## config.mk

```make
export PLATFORM = asap7
export DESIGN_NAME = iqueue_reader
export DESIGN_NICKNAME = d
export VERILOG_FILES = /design/src/rtl/iqueue_reader_pkg.sv /design/src/rtl/iqueue_skid_fifo.sv /design/src/rtl/iqueue_reader.sv
export SDC_FILE = /design/constraint.sdc
export NUM_CORES = 1
export LEC_CHECK = 0
export BUFFER_PORTS_ARGS = -buffer_cell BUFx2_ASAP7_75t_R
export CORE_MARGIN = 0.75
export CORE_UTILIZATION = 40
export CORNER = BC
export CTS_CLUSTER_SIZE = 30
export DETAILED_ROUTE_END_ITERATION = 8
export REMOVE_ABC_BUFFERS = 1
export SETUP_SLACK_MARGIN = 10.0
export SLEW_MARGIN = 20
export SYNTH_ARGS = -nofsm -noshare
export SYNTH_HDL_FRONTEND = slang
export SYNTH_SLANG_ARGS = --single-unit
```

## constraint.sdc

```tcl
# times in ps, capacitances in fF
create_clock -name clk -period 182 [get_ports clk]
set_input_delay 0 -clock clk [delete_from_list [all_inputs] [get_ports clk]]
set_output_delay 0 -clock clk [all_outputs]
set_load 5 [all_outputs]
```

## src/rtl/iqueue_reader_pkg.sv

```systemverilog
// rtl/iqueue_reader_pkg.sv - shared instruction-queue sizing constants and ring helper
package iqueue_reader_pkg;

  localparam int IQUEUE_DEPTH      = 16;
  localparam int COMMON_BRAM_DELAY = 2;
  localparam int COE_WIDTH         = 32;
  localparam int IQUEUE_PTR_WIDTH  = $clog2(IQUEUE_DEPTH) + 1;

  typedef logic [IQUEUE_PTR_WIDTH-1:0] iq_ptr_t;

  // Ring index advance for arrays whose size need not be a power of two.
  function automatic int unsigned ring_next(input int unsigned idx, input int unsigned size);
    return (idx + 1 == size) ? 0 : idx + 1;
  endfunction

endpackage

```

## src/rtl/iqueue_skid_fifo.sv

```systemverilog
// rtl/iqueue_skid_fifo.sv - register-array skid FIFO with sync clear for flush
module iqueue_skid_fifo
  import iqueue_reader_pkg::*;
#(
  parameter int DWIDTH     = 32,
  parameter int SKID_DEPTH = 4
) (
  input  logic                              clk,
  input  logic                              rst_n,
  input  logic                              clear,
  input  logic                              push,
  input  logic [DWIDTH-1:0]                 push_data,
  input  logic                              pop,
  output logic [$clog2(SKID_DEPTH+1)-1:0]   count,
  output logic [DWIDTH-1:0]                 head
);

  localparam int IW = (SKID_DEPTH > 1) ? $clog2(SKID_DEPTH) : 1;
  localparam int CW = $clog2(SKID_DEPTH + 1);

  logic [DWIDTH-1:0] mem [SKID_DEPTH];
  logic [IW-1:0]     rd_idx;
  logic [IW-1:0]     wr_idx;

  assign head = mem[rd_idx];

  // Push into a full FIFO is safe only alongside a pop: the slot written is the head being retired.
  always_ff @(posedge clk or negedge rst_n) begin
    if (!rst_n) begin
      rd_idx <= '0;
      wr_idx <= '0;
      count  <= '0;
      for (int i = 0; i < SKID_DEPTH; i++) mem[i] <= '0;
    end else if (clear) begin
      rd_idx <= '0;
      wr_idx <= '0;
      count  <= '0;
    end else begin
      if (push) begin
        mem[wr_idx] <= push_data;
        wr_idx      <= IW'(ring_next(32'(wr_idx), SKID_DEPTH));
      end
      if (pop) rd_idx <= IW'(ring_next(32'(rd_idx), SKID_DEPTH));
      count <= count + CW'(push) - CW'(pop);
    end
  end

endmodule

```

## src/rtl/iqueue_reader.sv

```systemverilog
// rtl/iqueue_reader.sv - instruction queue read controller; IQUEUE_READER_PERF_EN adds stall_cnt
module iqueue_reader #(
  parameter int DWIDTH            = iqueue_reader_pkg::COE_WIDTH,
  parameter int DEPTH             = iqueue_reader_pkg::IQUEUE_DEPTH,
  parameter int AWIDTH            = $clog2(DEPTH),
  parameter int COMMON_BRAM_DELAY = iqueue_reader_pkg::COMMON_BRAM_DELAY,
  parameter int SKID_DEPTH        = COMMON_BRAM_DELAY + 2
) (
  input  logic              clk,
  input  logic              rst_n,
  input  logic [AWIDTH:0]   wr_ptr,
  output logic [AWIDTH:0]   rd_ptr,
  output logic [AWIDTH-1:0] ram_addrb,
  input  logic [DWIDTH-1:0] ram_doutb,
  input  logic              flush,
  output logic              inst_valid,
  input  logic              inst_ready,
  output logic [DWIDTH-1:0] inst_data
`ifdef IQUEUE_READER_PERF_EN
  ,
  output logic [31:0]       stall_cnt
`endif
);

  import iqueue_reader_pkg::*;

  localparam int CW = $clog2(SKID_DEPTH + 1);

  logic [COMMON_BRAM_DELAY-1:0] vpipe;
  logic [CW-1:0]                fifo_count;
  logic [CW-1:0]                inflight;
  logic                         issue;
  logic                         push;
  logic                         pop;

  // Credit counts every word already promised a FIFO slot, so a full FIFO plus a full pipe never overflows.
  assign inflight   = CW'($countones(vpipe));
  assign issue      = !flush && (rd_ptr != wr_ptr) &&
                      (({1'b0, inflight} + {1'b0, fifo_count}) < (CW+1)'(SKID_DEPTH));
  assign push       = vpipe[COMMON_BRAM_DELAY-1];
  assign inst_valid = (fifo_count != '0);
  assign pop        = inst_valid && inst_ready;
  assign ram_addrb  = rd_ptr[AWIDTH-1:0];

  always_ff @(posedge clk or negedge rst_n) begin
    if (!rst_n) begin
      rd_ptr <= '0;
      vpipe  <= '0;
    end else if (flush) begin
      rd_ptr <= wr_ptr;
      vpipe  <= '0;
    end else begin
      rd_ptr <= rd_ptr + (AWIDTH+1)'(issue);
      vpipe  <= (vpipe << 1) | COMMON_BRAM_DELAY'(issue);
    end
  end

  iqueue_skid_fifo #(
    .DWIDTH     (DWIDTH),
    .SKID_DEPTH (SKID_DEPTH)
  ) u_skid (
    .clk       (clk),
    .rst_n     (rst_n),
    .clear     (flush),
    .push      (push),
    .push_data (ram_doutb),
    .pop       (pop),
    .count     (fifo_count),
    .head      (inst_data)
  );

`ifdef IQUEUE_READER_PERF_EN
  always_ff @(posedge clk or negedge rst_n) begin
    if (!rst_n) begin
      stall_cnt <= '0;
    end else if (inst_valid && !inst_ready && (stall_cnt != '1)) begin
      stall_cnt <= stall_cnt + 32'd1;
    end
  end
`endif

endmodule

```

==> results of run 1 <==
## cell type report
class | count | share of cell area
Clock buffer | 25 | 0.0324
Clock inverter | 6 | 0.00314
Inverter | 46 | 0.0129
Multi-Input combinational cell | 488 | 0.331
Sequential cell | 142 | 0.341
Tap cell | 120 | 0.0222
Tie cell | 142 | 0.0393
Timing Repair Buffer | 351 | 0.218
## placed cells by master, fill, tap and decap left out, drive strengths merged
cell	n
NAND3	1
XOR2	7
AND4	1
AO21	159
XNOR2	8
OR4	4
DFFASRHQN	142
OR2	32
MAJ	1
AOI211	1
AND5	1
TIEHI	142
FA	1
NOR2	129
NAND2	37
OA221	1
AND2	8
OA22	1
OA31	1
OAI21	34
OA21	4
AND3	9
AOI21	2
AO22	1
OA211	35
NOR3	3
BUF	376
OR3	4
INV	52
OR5	3
## kinds of logic after synthesis
group,Yosys count,synth area share
other,1,0.000403
XOR/XNOR,15,0.0224
AO/OA/AOI/OAI,239,0.217
adder cells (fa/ha/maj),2,0.00309
buffers and inverters,104,0.0695
flip-flops,142,0.496
AND/OR/NAND/NOR,230,0.192
## repair_timing
action	in CTS	in global routing
endpoints found under the setup margin	42	163
setup buffers	6	20
pin swaps	12	37
cloned	4	26
endpoints found under the hold margin	284	2
hold buffers	170	2
resized for setup	66	166
## state kept, by name (all words and copies together) (netlist names)
| name | count |
|---|---|
| rd_ptr | 5 |
| u_skid.wr_idx | 2 |
| u_skid.count | 3 |
| u_skid.rd_idx | 2 |
| u_skid.mem | 128 |
| vpipe | 2 |
## stage by stage
step	cell area (um^2)	TNS (ps)	hold slack (ps)	power, W	std cells
after global placement	124	-18.0	11.6	0.00450	1062
after detailed placement	124	-21.2	11.2	0.00451	1062
after floorplan	109	-26002	-16.9	0.00397	816
final	158	-1174	0.436	0.00632	1320
after global routing	158	-1539	-0.140	0.00651	1320
after CTS	145	-1163	0.103	0.00609	1273
## power by group through the flow
stage	clock network, W	logic, W	registers [W]
finish	0.00129	0.00293	0.00210
global route	0.00133	0.00305	0.00213
CTS	0.00129	0.00276	0.00203
detailed placement	0	0.00245	0.00206
global placement	0	0.00244	0.00206
floorplan	0	0.00184	0.00213
## routing by layer
| layer | track usage | part of all wire | vias to the layer above |
|---|---|---|---|
| M7 | 0 | 0 | - |
| M6 | 0 | 0 | 0 |
| M5 | 0.0169 | 0.016 | 0 |
| M4 | 0.0202 | 0.091 | 52 |
| M3 | 0.183 | 0.51 | 446 |
| M2 | 0.208 | 0.38 | 4837 |
| M1 | - | - | 3188 |
## worst register-to-register path, stage by stage, from the launching register on
cell and delay (ps):
DFFASRHQNx1 48, BUFx3 20, NOR2x1 9, AOI21x1 9
OR2x6 21, FAx1 17, XNOR2x2 28, XNOR2x2 20
AND2x2 14
## worst paths after layout
| kind | end | slack (ps) | depth (start not counted) |
|---|---|---|---|
| worst max-delay path | inst_data[4] | -39 | 6 |
| worst max register to register | u_skid.count[2] | -18 | 8 |
| worst min-delay path | u_skid.mem[37] | 0.4 | 6 |
| max in group asynchronous | u_skid.mem[13] | 129 | 7 |
| min in group asynchronous | u_skid.mem[80] | 2 | 6 |
| worst min register to register | vpipe[1] | 48 | 1 |
==> results.cfg, run 1 <==
[synthesis]
syn_area_um2 = 108
synthTopCellsByArea = DFFASRHQNx1 (50%), AO21x1 (13%), NOR2x1 (10%)
yosysMostFrequentCell = AO21x1
synth.distinct_cells = 35
synth_top_area_frac = 0.496
synth_top_area_cell = DFFASRHQNx1
synth_common_cells = AO21x1 (159), DFFASRHQNx1 (142), NOR2x1 (129), INVx1 (46)
avgSynthCellArea_um2 = 0.148
synthCells = 733
ys_async_sr_fraction = 1.00
synthFlopType = DFFASRHQNx1
yosys_warnings = 1
ys_seq_area_frac = 0.496
ys_ff_latch = 142

[setup_path]
cp_top_family = buffers and inverters
end_kind = output pin
crit_required_ps = 182
critPathMaxStageDelay_ps = 48
slowest_stage = DFFASRHQNx1
cp-start-kind = flip-flop
criticalPathCategory = reg -> out
path_buf_inv = 3
startpoint = u_skid.rd_idx[0]
arrival_ps = 221
path_cells = BUFx6f > BUFx12f > NAND2x1 > OA211x2 > AO21x1 > BUFx3
crit_path_max_fanout = 16
reg2reg_from = u_skid.count[0]

[pwr]
swShare = 0.352
clkPwrFrac = 0.204
p_leak_nw = 98.6
p_seq_frac = 0.333
p_int_w = 0.00410
power_switching_w = 0.00222
p_comb_frac = 0.464
power_density_mw_per_mm2 = 40000
peakVddDrop_mv = 17.4

[timing]
worst_slack_ps = -38.6
fin_crit_sh = 1.21
fin_crit_ps = 221
finalSetupViolCount = 45
slew_headroom = 0.757
finalMaxSlewViolations = 0
fin_skew_ps = 7.07
max_freq_mhz = 4530
rsz0062_at_grt = true
finalHoldViolCount = 0
worstMarginPinSlew_ps = 77.6

[routing]
drtPass1Iterations = 4
routed-wl-m3_um = 1340
drc = 0
vias_per_cell = 6.46
routed-via-count = 8523
wl_um = 2610
wl_per_cell_um = 1.98
antenna_left = 0
wirelength_m2_um = 991
drt_iter0_markers = 188
wl_m4_um = 237

[layout]
antenna_cells = 0
final-seq-area_um2 = 53.8
multi_input_area_um2 = 52.2
fillers = 1357
layout-drive-gt1-share = 0.468
num-nets-final = 1230
syn2layout_area_growth_pct = 45.6
postLayoutCoreUtil = 0.594

[outcome]
violations = setup timing
status = complete, but fails checks

[cts]
cts_root_buf = BUFx4
cts_tree = built
cts_buffer_depth = 2
clk_latency_ps = 65
numCtsBuffers = 17
cts.htree.levels = 4
cts.sinks = 142
clk_pin_slew_ps = 13

[place]
place_congestion = 0.539
dp_slack_ps = -21.2
portBuffers = 82
dp_hpwl_um = 1370

[floorplanning]
num_rows = 60
die_h_um = 18.0
ios = 83
die_area_um2 = 323
core_area_um2 = 266
start_util = 0.408
die_x_um = 18.0

[worst_hold_path]
hold_path_class = in -> reg
min_from = ram_doutb[5]

[flow_run]
drv_cap = 0

[grt]
grt_overflow = 0
grt.total_usage = 0.0875
grt_max_degree = 51
grt_first_pass_wirelength_um = 3690
grt_pass1_vias = 7689
Power figures use the tool's default switching activity.
==> run 2: changes to the inputs <==
Settings changed: REMOVE_ABC_BUFFERS 1 to not set.
==> results.cfg, run 2 (synthesis results as in run 1) <==
[timing]
finalHoldViolCount = 0
rsz0062_at_grt = true
tns_ps = -1172
worstMarginPinSlew_ps = 140
fin_crit_ps = 220
slew_headroom = 0.562
fin_crit_sh = 1.21
finalMaxSlewViolations = 0
fin_skew_ps = 4.02
worst_slack_ps = -38.2
max_freq_mhz = 4540
finalSetupViolCount = 33

[grt]
grt.total_usage = 0.0897
m3_usage = 0.187
grt_first_pass_wirelength_um = 3730
top_usage_layer = M2
grt_util_m2 = 0.210
grt_overflow = 0
use_m4 = 0.0237
grt_max_degree = 39
grt_pass1_vias = 7693

[pwr]
p_leak_nw = 82.6
peakVddDrop_mv = 16.5
power_density_mw_per_mm2 = 41500

[layout]
layout-drive-gt1-share = 0.392
num-nets-final = 1196
final_common_cell = BUFx2
regMostFlops = u_skid.mem
antenna_cells = 0
layout_common_cells = BUFx2 (219), AO21x1 (159), DFFASRHQNx1 (142), TIEHIx1 (142), NOR2x1 (128)
fillers = 1419
largestRegisters = u_skid.mem (128), rd_ptr (5), u_skid.count (3)
largest_reg_flops = 128
postLayoutCoreUtil = 0.551
syn2layout_area_growth_pct = 35.1

[setup_path]
crit_required_ps = 182
cp-start-kind = flip-flop
criticalPathCategory = reg -> out
end_kind = output pin
arrival_ps = 220
crit_path_max_fanout = 19

[cts]
clk_pin_slew_ps = 13
cts_root_buf = BUFx4
cts.sinks = 142
cts_buffer_depth = 2
clk_latency_ps = 63
numCtsBuffers = 17
cts.htree.levels = 4
cts_tree = built

[floorplanning]
start_util = 0.408
ios = 83
die_h_um = 18.0
core_area_um2 = 266
num_rows = 60
die_area_um2 = 323
die_x_um = 18.0

[routing]
drtPass1Iterations = 2
wl_per_cell_um = 1.81
routed-via-count = 8055
vias_per_cell = 6.26
drc = 0
wl_um = 2330
drt_iter0_markers = 83
antenna_left = 0

[flow_run]
drv_cap = 0

[outcome]
status = complete, but fails checks
violations = setup timing

[place]
place_congestion = 0.537
portBuffers = 82
dp_slack_ps = -19.8
dp_hpwl_um = 1390

[worst_hold_path]
hold_path_class = in -> reg
-- run 2: changes by cell type in the layout (fill, tap and decap cells not counted), moves of 3 or more --
cell     before  now
NOR2x1       59  128
BUFx4f        8    3
NAND2x1      33   37
NOR2x2       70    1
BUFx12        6    3
INVx5         0    3
BUFx6f       31   22
BUFx12f      28   10
NAND2x2       4    0
-- run 2: area by class of cell --
cell class,instances,area (um^2),share of cell area
flip-flops and latches,142,53.8,0.367
multi-input cells,486,47.9,0.327
repair buffers,319,27.8,0.190
tie cells,142,6.21,0.0424
clock buffers,22,4.42,0.0301
well taps,120,3.50,0.0239
inverters,46,2.06,0.0140
clock inverters,10,0.889,0.00607
-- run 2: worst paths after layout --
path / slack, ps / cells past startpoint / from / end
max: -38 / 6 / u_skid.rd_idx[0] / inst_data[1]
min: 1 / 6 / ram_doutb[11] / u_skid.mem[75]
max reg2reg: -20 / 8 / u_skid.count[0] / u_skid.count[2]
min reg2reg: 48 / 1 / vpipe[0] / vpipe[1]
max in group asynchronous: 140 / 5 / rst_n / u_skid.mem[33]
min in group asynchronous: 4 / 5 / rst_n / u_skid.mem[74]
-- run 2: routing by layer --
metal | part of all wire | up-vias | wire, um
M3 | 0.50 | 380 | 1170
M2 | 0.40 | 4500 | 940
M4 | 0.076 | 58 | 178
M7 | 0 | - | 0
M5 | 0.016 | 0 | 38
M6 | 0 | 0 | 0
M1 | - | 3117 | -
-- run 2: report_power, final --
part	switching [W]	internal [W]	leakage, nW
Clock	0.000503	0.000711	4.87
Combinational	0.00134	0.00151	60.3
Sequential	0.000325	0.00171	17.4
Total	0.00216	0.00392	82.6
-- run 2: critical path, cell delays in order, from the launching register on --
cell         delay [ps]
DFFASRHQNx1          48
BUFx6f               20
BUFx12f              17
NAND2x1               7
OA211x2              26
AO21x1               18
BUFx3                18
-- run 2: per-stage QoR --
step / std cells / cell area, um^2 / hold WS (ps) / power [W]
floorplan: 874 / 115 / -16.9 / 0.00401
global placement: 1065 / 124 / 18.8 / 0.00451
detailed placement: 1065 / 124 / 19.1 / 0.00452
CTS: 1280 / 145 / 0.0338 / 0.00604
global route: 1287 / 147 / 0.443 / 0.00629
finish: 1287 / 147 / 1.30 / 0.00609
-- run 2: timing repair --
| item | 4_1_cts | 5_1_grt |
|---|---|---|
| endpoints found under the setup margin | 50 | 120 |
| setup buffers | 6 | 5 |
| hold endpoints to repair | 244 | 1 |
| pin swaps | 8 | 15 |
| cloned | 5 | 2 |
| resized for setup | 62 | 23 |
| hold buffers | 172 | 1 |
==> run 3: changes to the inputs <==
Settings changed: SETUP_SLACK_MARGIN 10.0 to 50.0.
==> results.cfg, run 3 (synthesis results as in run 1) <==
[timing]
finalMaxSlewViolations = 0
worst_slack_ps = -37.7
worstMarginPinSlew_ps = 121
fin_crit_ps = 220
rsz0062_at_grt = true
fin_skew_ps = 3.46
max_freq_mhz = 4550
finalHoldWorstSlack_ps = 1.61
finalHoldViolCount = 0
fin_crit_sh = 1.21
slew_headroom = 0.623
finalSetupViolCount = 43

[routing]
drtPass1Iterations = 3
routed-via-count = 8635
wl_per_cell_um = 1.97
antenna_left = 0
wl_um = 2640
vias_per_cell = 6.44
drc = 0
drt_iter0_markers = 179

[setup_path]
arrival_ps = 220
worstReg2RegEnd = u_skid.count[2]
rr_worst_depth = 7
crit_required_ps = 182
cp-start-kind = flip-flop
criticalPathCategory = reg -> out
crit_path_max_fanout = 24
end_kind = output pin
reg2reg_from = u_skid.count[0]
reg2reg_slack_ps = -21

[layout]
syn2layout_area_growth_pct = 51.9
layout-drive-gt1-share = 0.541
largest_reg_flops = 128
regMostFlops = u_skid.mem
antenna_cells = 0
final_common_cell = BUFx2
fin_cells = 1341
largestRegisters = u_skid.mem (128), rd_ptr (5), u_skid.count (3)
num-nets-final = 1250
fillers = 1369
layout_common_cells = BUFx2 (230), DFFASRHQNx1 (142), TIEHIx1 (142), AO21x1 (127), NOR2x2 (112)

[flow_run]
drv_cap = 0

[cts]
cts.sinks = 142
cts_tree = built
cts_root_buf = BUFx4
cts_buffer_depth = 2
clk_pin_slew_ps = 12
clk_latency_ps = 62
cts.htree.levels = 4
numCtsBuffers = 17

[grt]
grt_overflow = 0
grt_max_degree = 34
grt.total_usage = 0.101
grt_first_pass_wirelength_um = 4120
grt_pass1_vias = 8169

[floorplanning]
core_area_um2 = 266
die_x_um = 18.0
start_util = 0.408
num_rows = 60
die_area_um2 = 323
ios = 83
die_h_um = 18.0

[place]
place_congestion = 0.523
dp_cells = 1064
dp_hpwl_um = 1420
portBuffers = 82

[outcome]
violations = setup timing
status = complete, but fails checks

[pwr]
p_leak_nw = 106
power_density_mw_per_mm2 = 40100
peakVddDrop_mv = 16.5

[worst_hold_path]
hold_path_class = in -> async
run 3: cell count changes in the layout (fill, tap and decap cells not counted), sizes merged:
cell	previous run	this run
BUF	341	394
AND3	7	10
INV	56	54
run 3: worst max path at each step:
| stage | from | endpoint | depth (start not counted) |
|---|---|---|---|
| after floorplan | u_skid.count[0] | u_skid.count[2] | 8 |
| after global placement | u_skid.count[0] | u_skid.count[2] | 7 |
| after detailed placement | u_skid.count[0] | u_skid.count[2] | 7 |
| after CTS | u_skid.rd_idx[0] | inst_data[23] | 6 |
| after global routing | u_skid.rd_idx[0] | inst_data[10] | 6 |
| final | u_skid.rd_idx[0] | inst_data[23] | 6 |
run 3: final cells by class:
cell class,count,area (um^2),share of cell area
clock buffer,25,4.68,0.0284
clock inverter,7,0.598,0.00363
inverter,46,2.19,0.0133
multi-input combinational,489,55.4,0.336
sequential,142,53.8,0.327
tap,120,3.50,0.0212
tie,142,6.21,0.0377
timing repair buffer,369,38.3,0.233
timing repair inverter,1,0.0875,0.000531
run 3: repair_timing:
| item | in CTS | in global routing |
|---|---|---|
| pin swaps | 39 | 47 |
| setup buffers | 23 | 11 |
| gates resized for setup | 234 | 45 |
| setup endpoints to repair | 182 | 183 |
| endpoints found under the hold margin | 280 | 9 |
| hold buffers | 179 | 3 |
| cloned | 25 | 4 |
run 3: where the power goes:
| part | total [W] | leakage [nW] | internal (W) | switching [W] |
|---|---|---|---|---|
| Combinational | 0.00324 | 83.9 | 0.00185 | 0.00139 |
| Sequential | 0.00216 | 17.4 | 0.00171 | 0.000451 |
| Clock | 0.00121 | 4.80 | 0.000725 | 0.000485 |
| Total | 0.00661 | 106 | 0.00428 | 0.00233 |
run 3: routing by layer:
| metal | vias to the layer above | global-route usage | part of all wire | wire [um] |
|---|---|---|---|---|
| M7 | - | 0 | 0 | 0 |
| M6 | 0 | 0 | 0 | 0 |
| M5 | 0 | 0.0213 | 0.018 | 48 |
| M4 | 61 | 0.0202 | 0.096 | 253 |
| M3 | 485 | 0.208 | 0.51 | 1340 |
| M2 | 4858 | 0.245 | 0.38 | 997 |
| M1 | 3231 | - | - | - |
run 3: critical path, stage by stage (launching register included):
cell         delay [ps]
DFFASRHQNx1          42
BUFx6f               21
INVx2                12
BUFx12f              19
OAI21x1              16
AO21x2               19
BUFx3                17
run 3: per-stage QoR:
stage | TNS, ps | power [W] | worst slack, ps | utilization | instance area (um^2)
after floorplan | -23.1 | 0.00433 | -23.1 | - | 123
after global routing | -1493 | 0.00680 | -43.8 | 0.620 | 165
after CTS | -1185 | 0.00654 | -40.2 | 0.607 | 162
after detailed placement | -18.6 | 0.00479 | -18.6 | 0.486 | 129
final | -1185 | 0.00661 | -37.7 | 0.620 | 165
after global placement | -17.5 | 0.00477 | -17.5 | 0.486 | 129
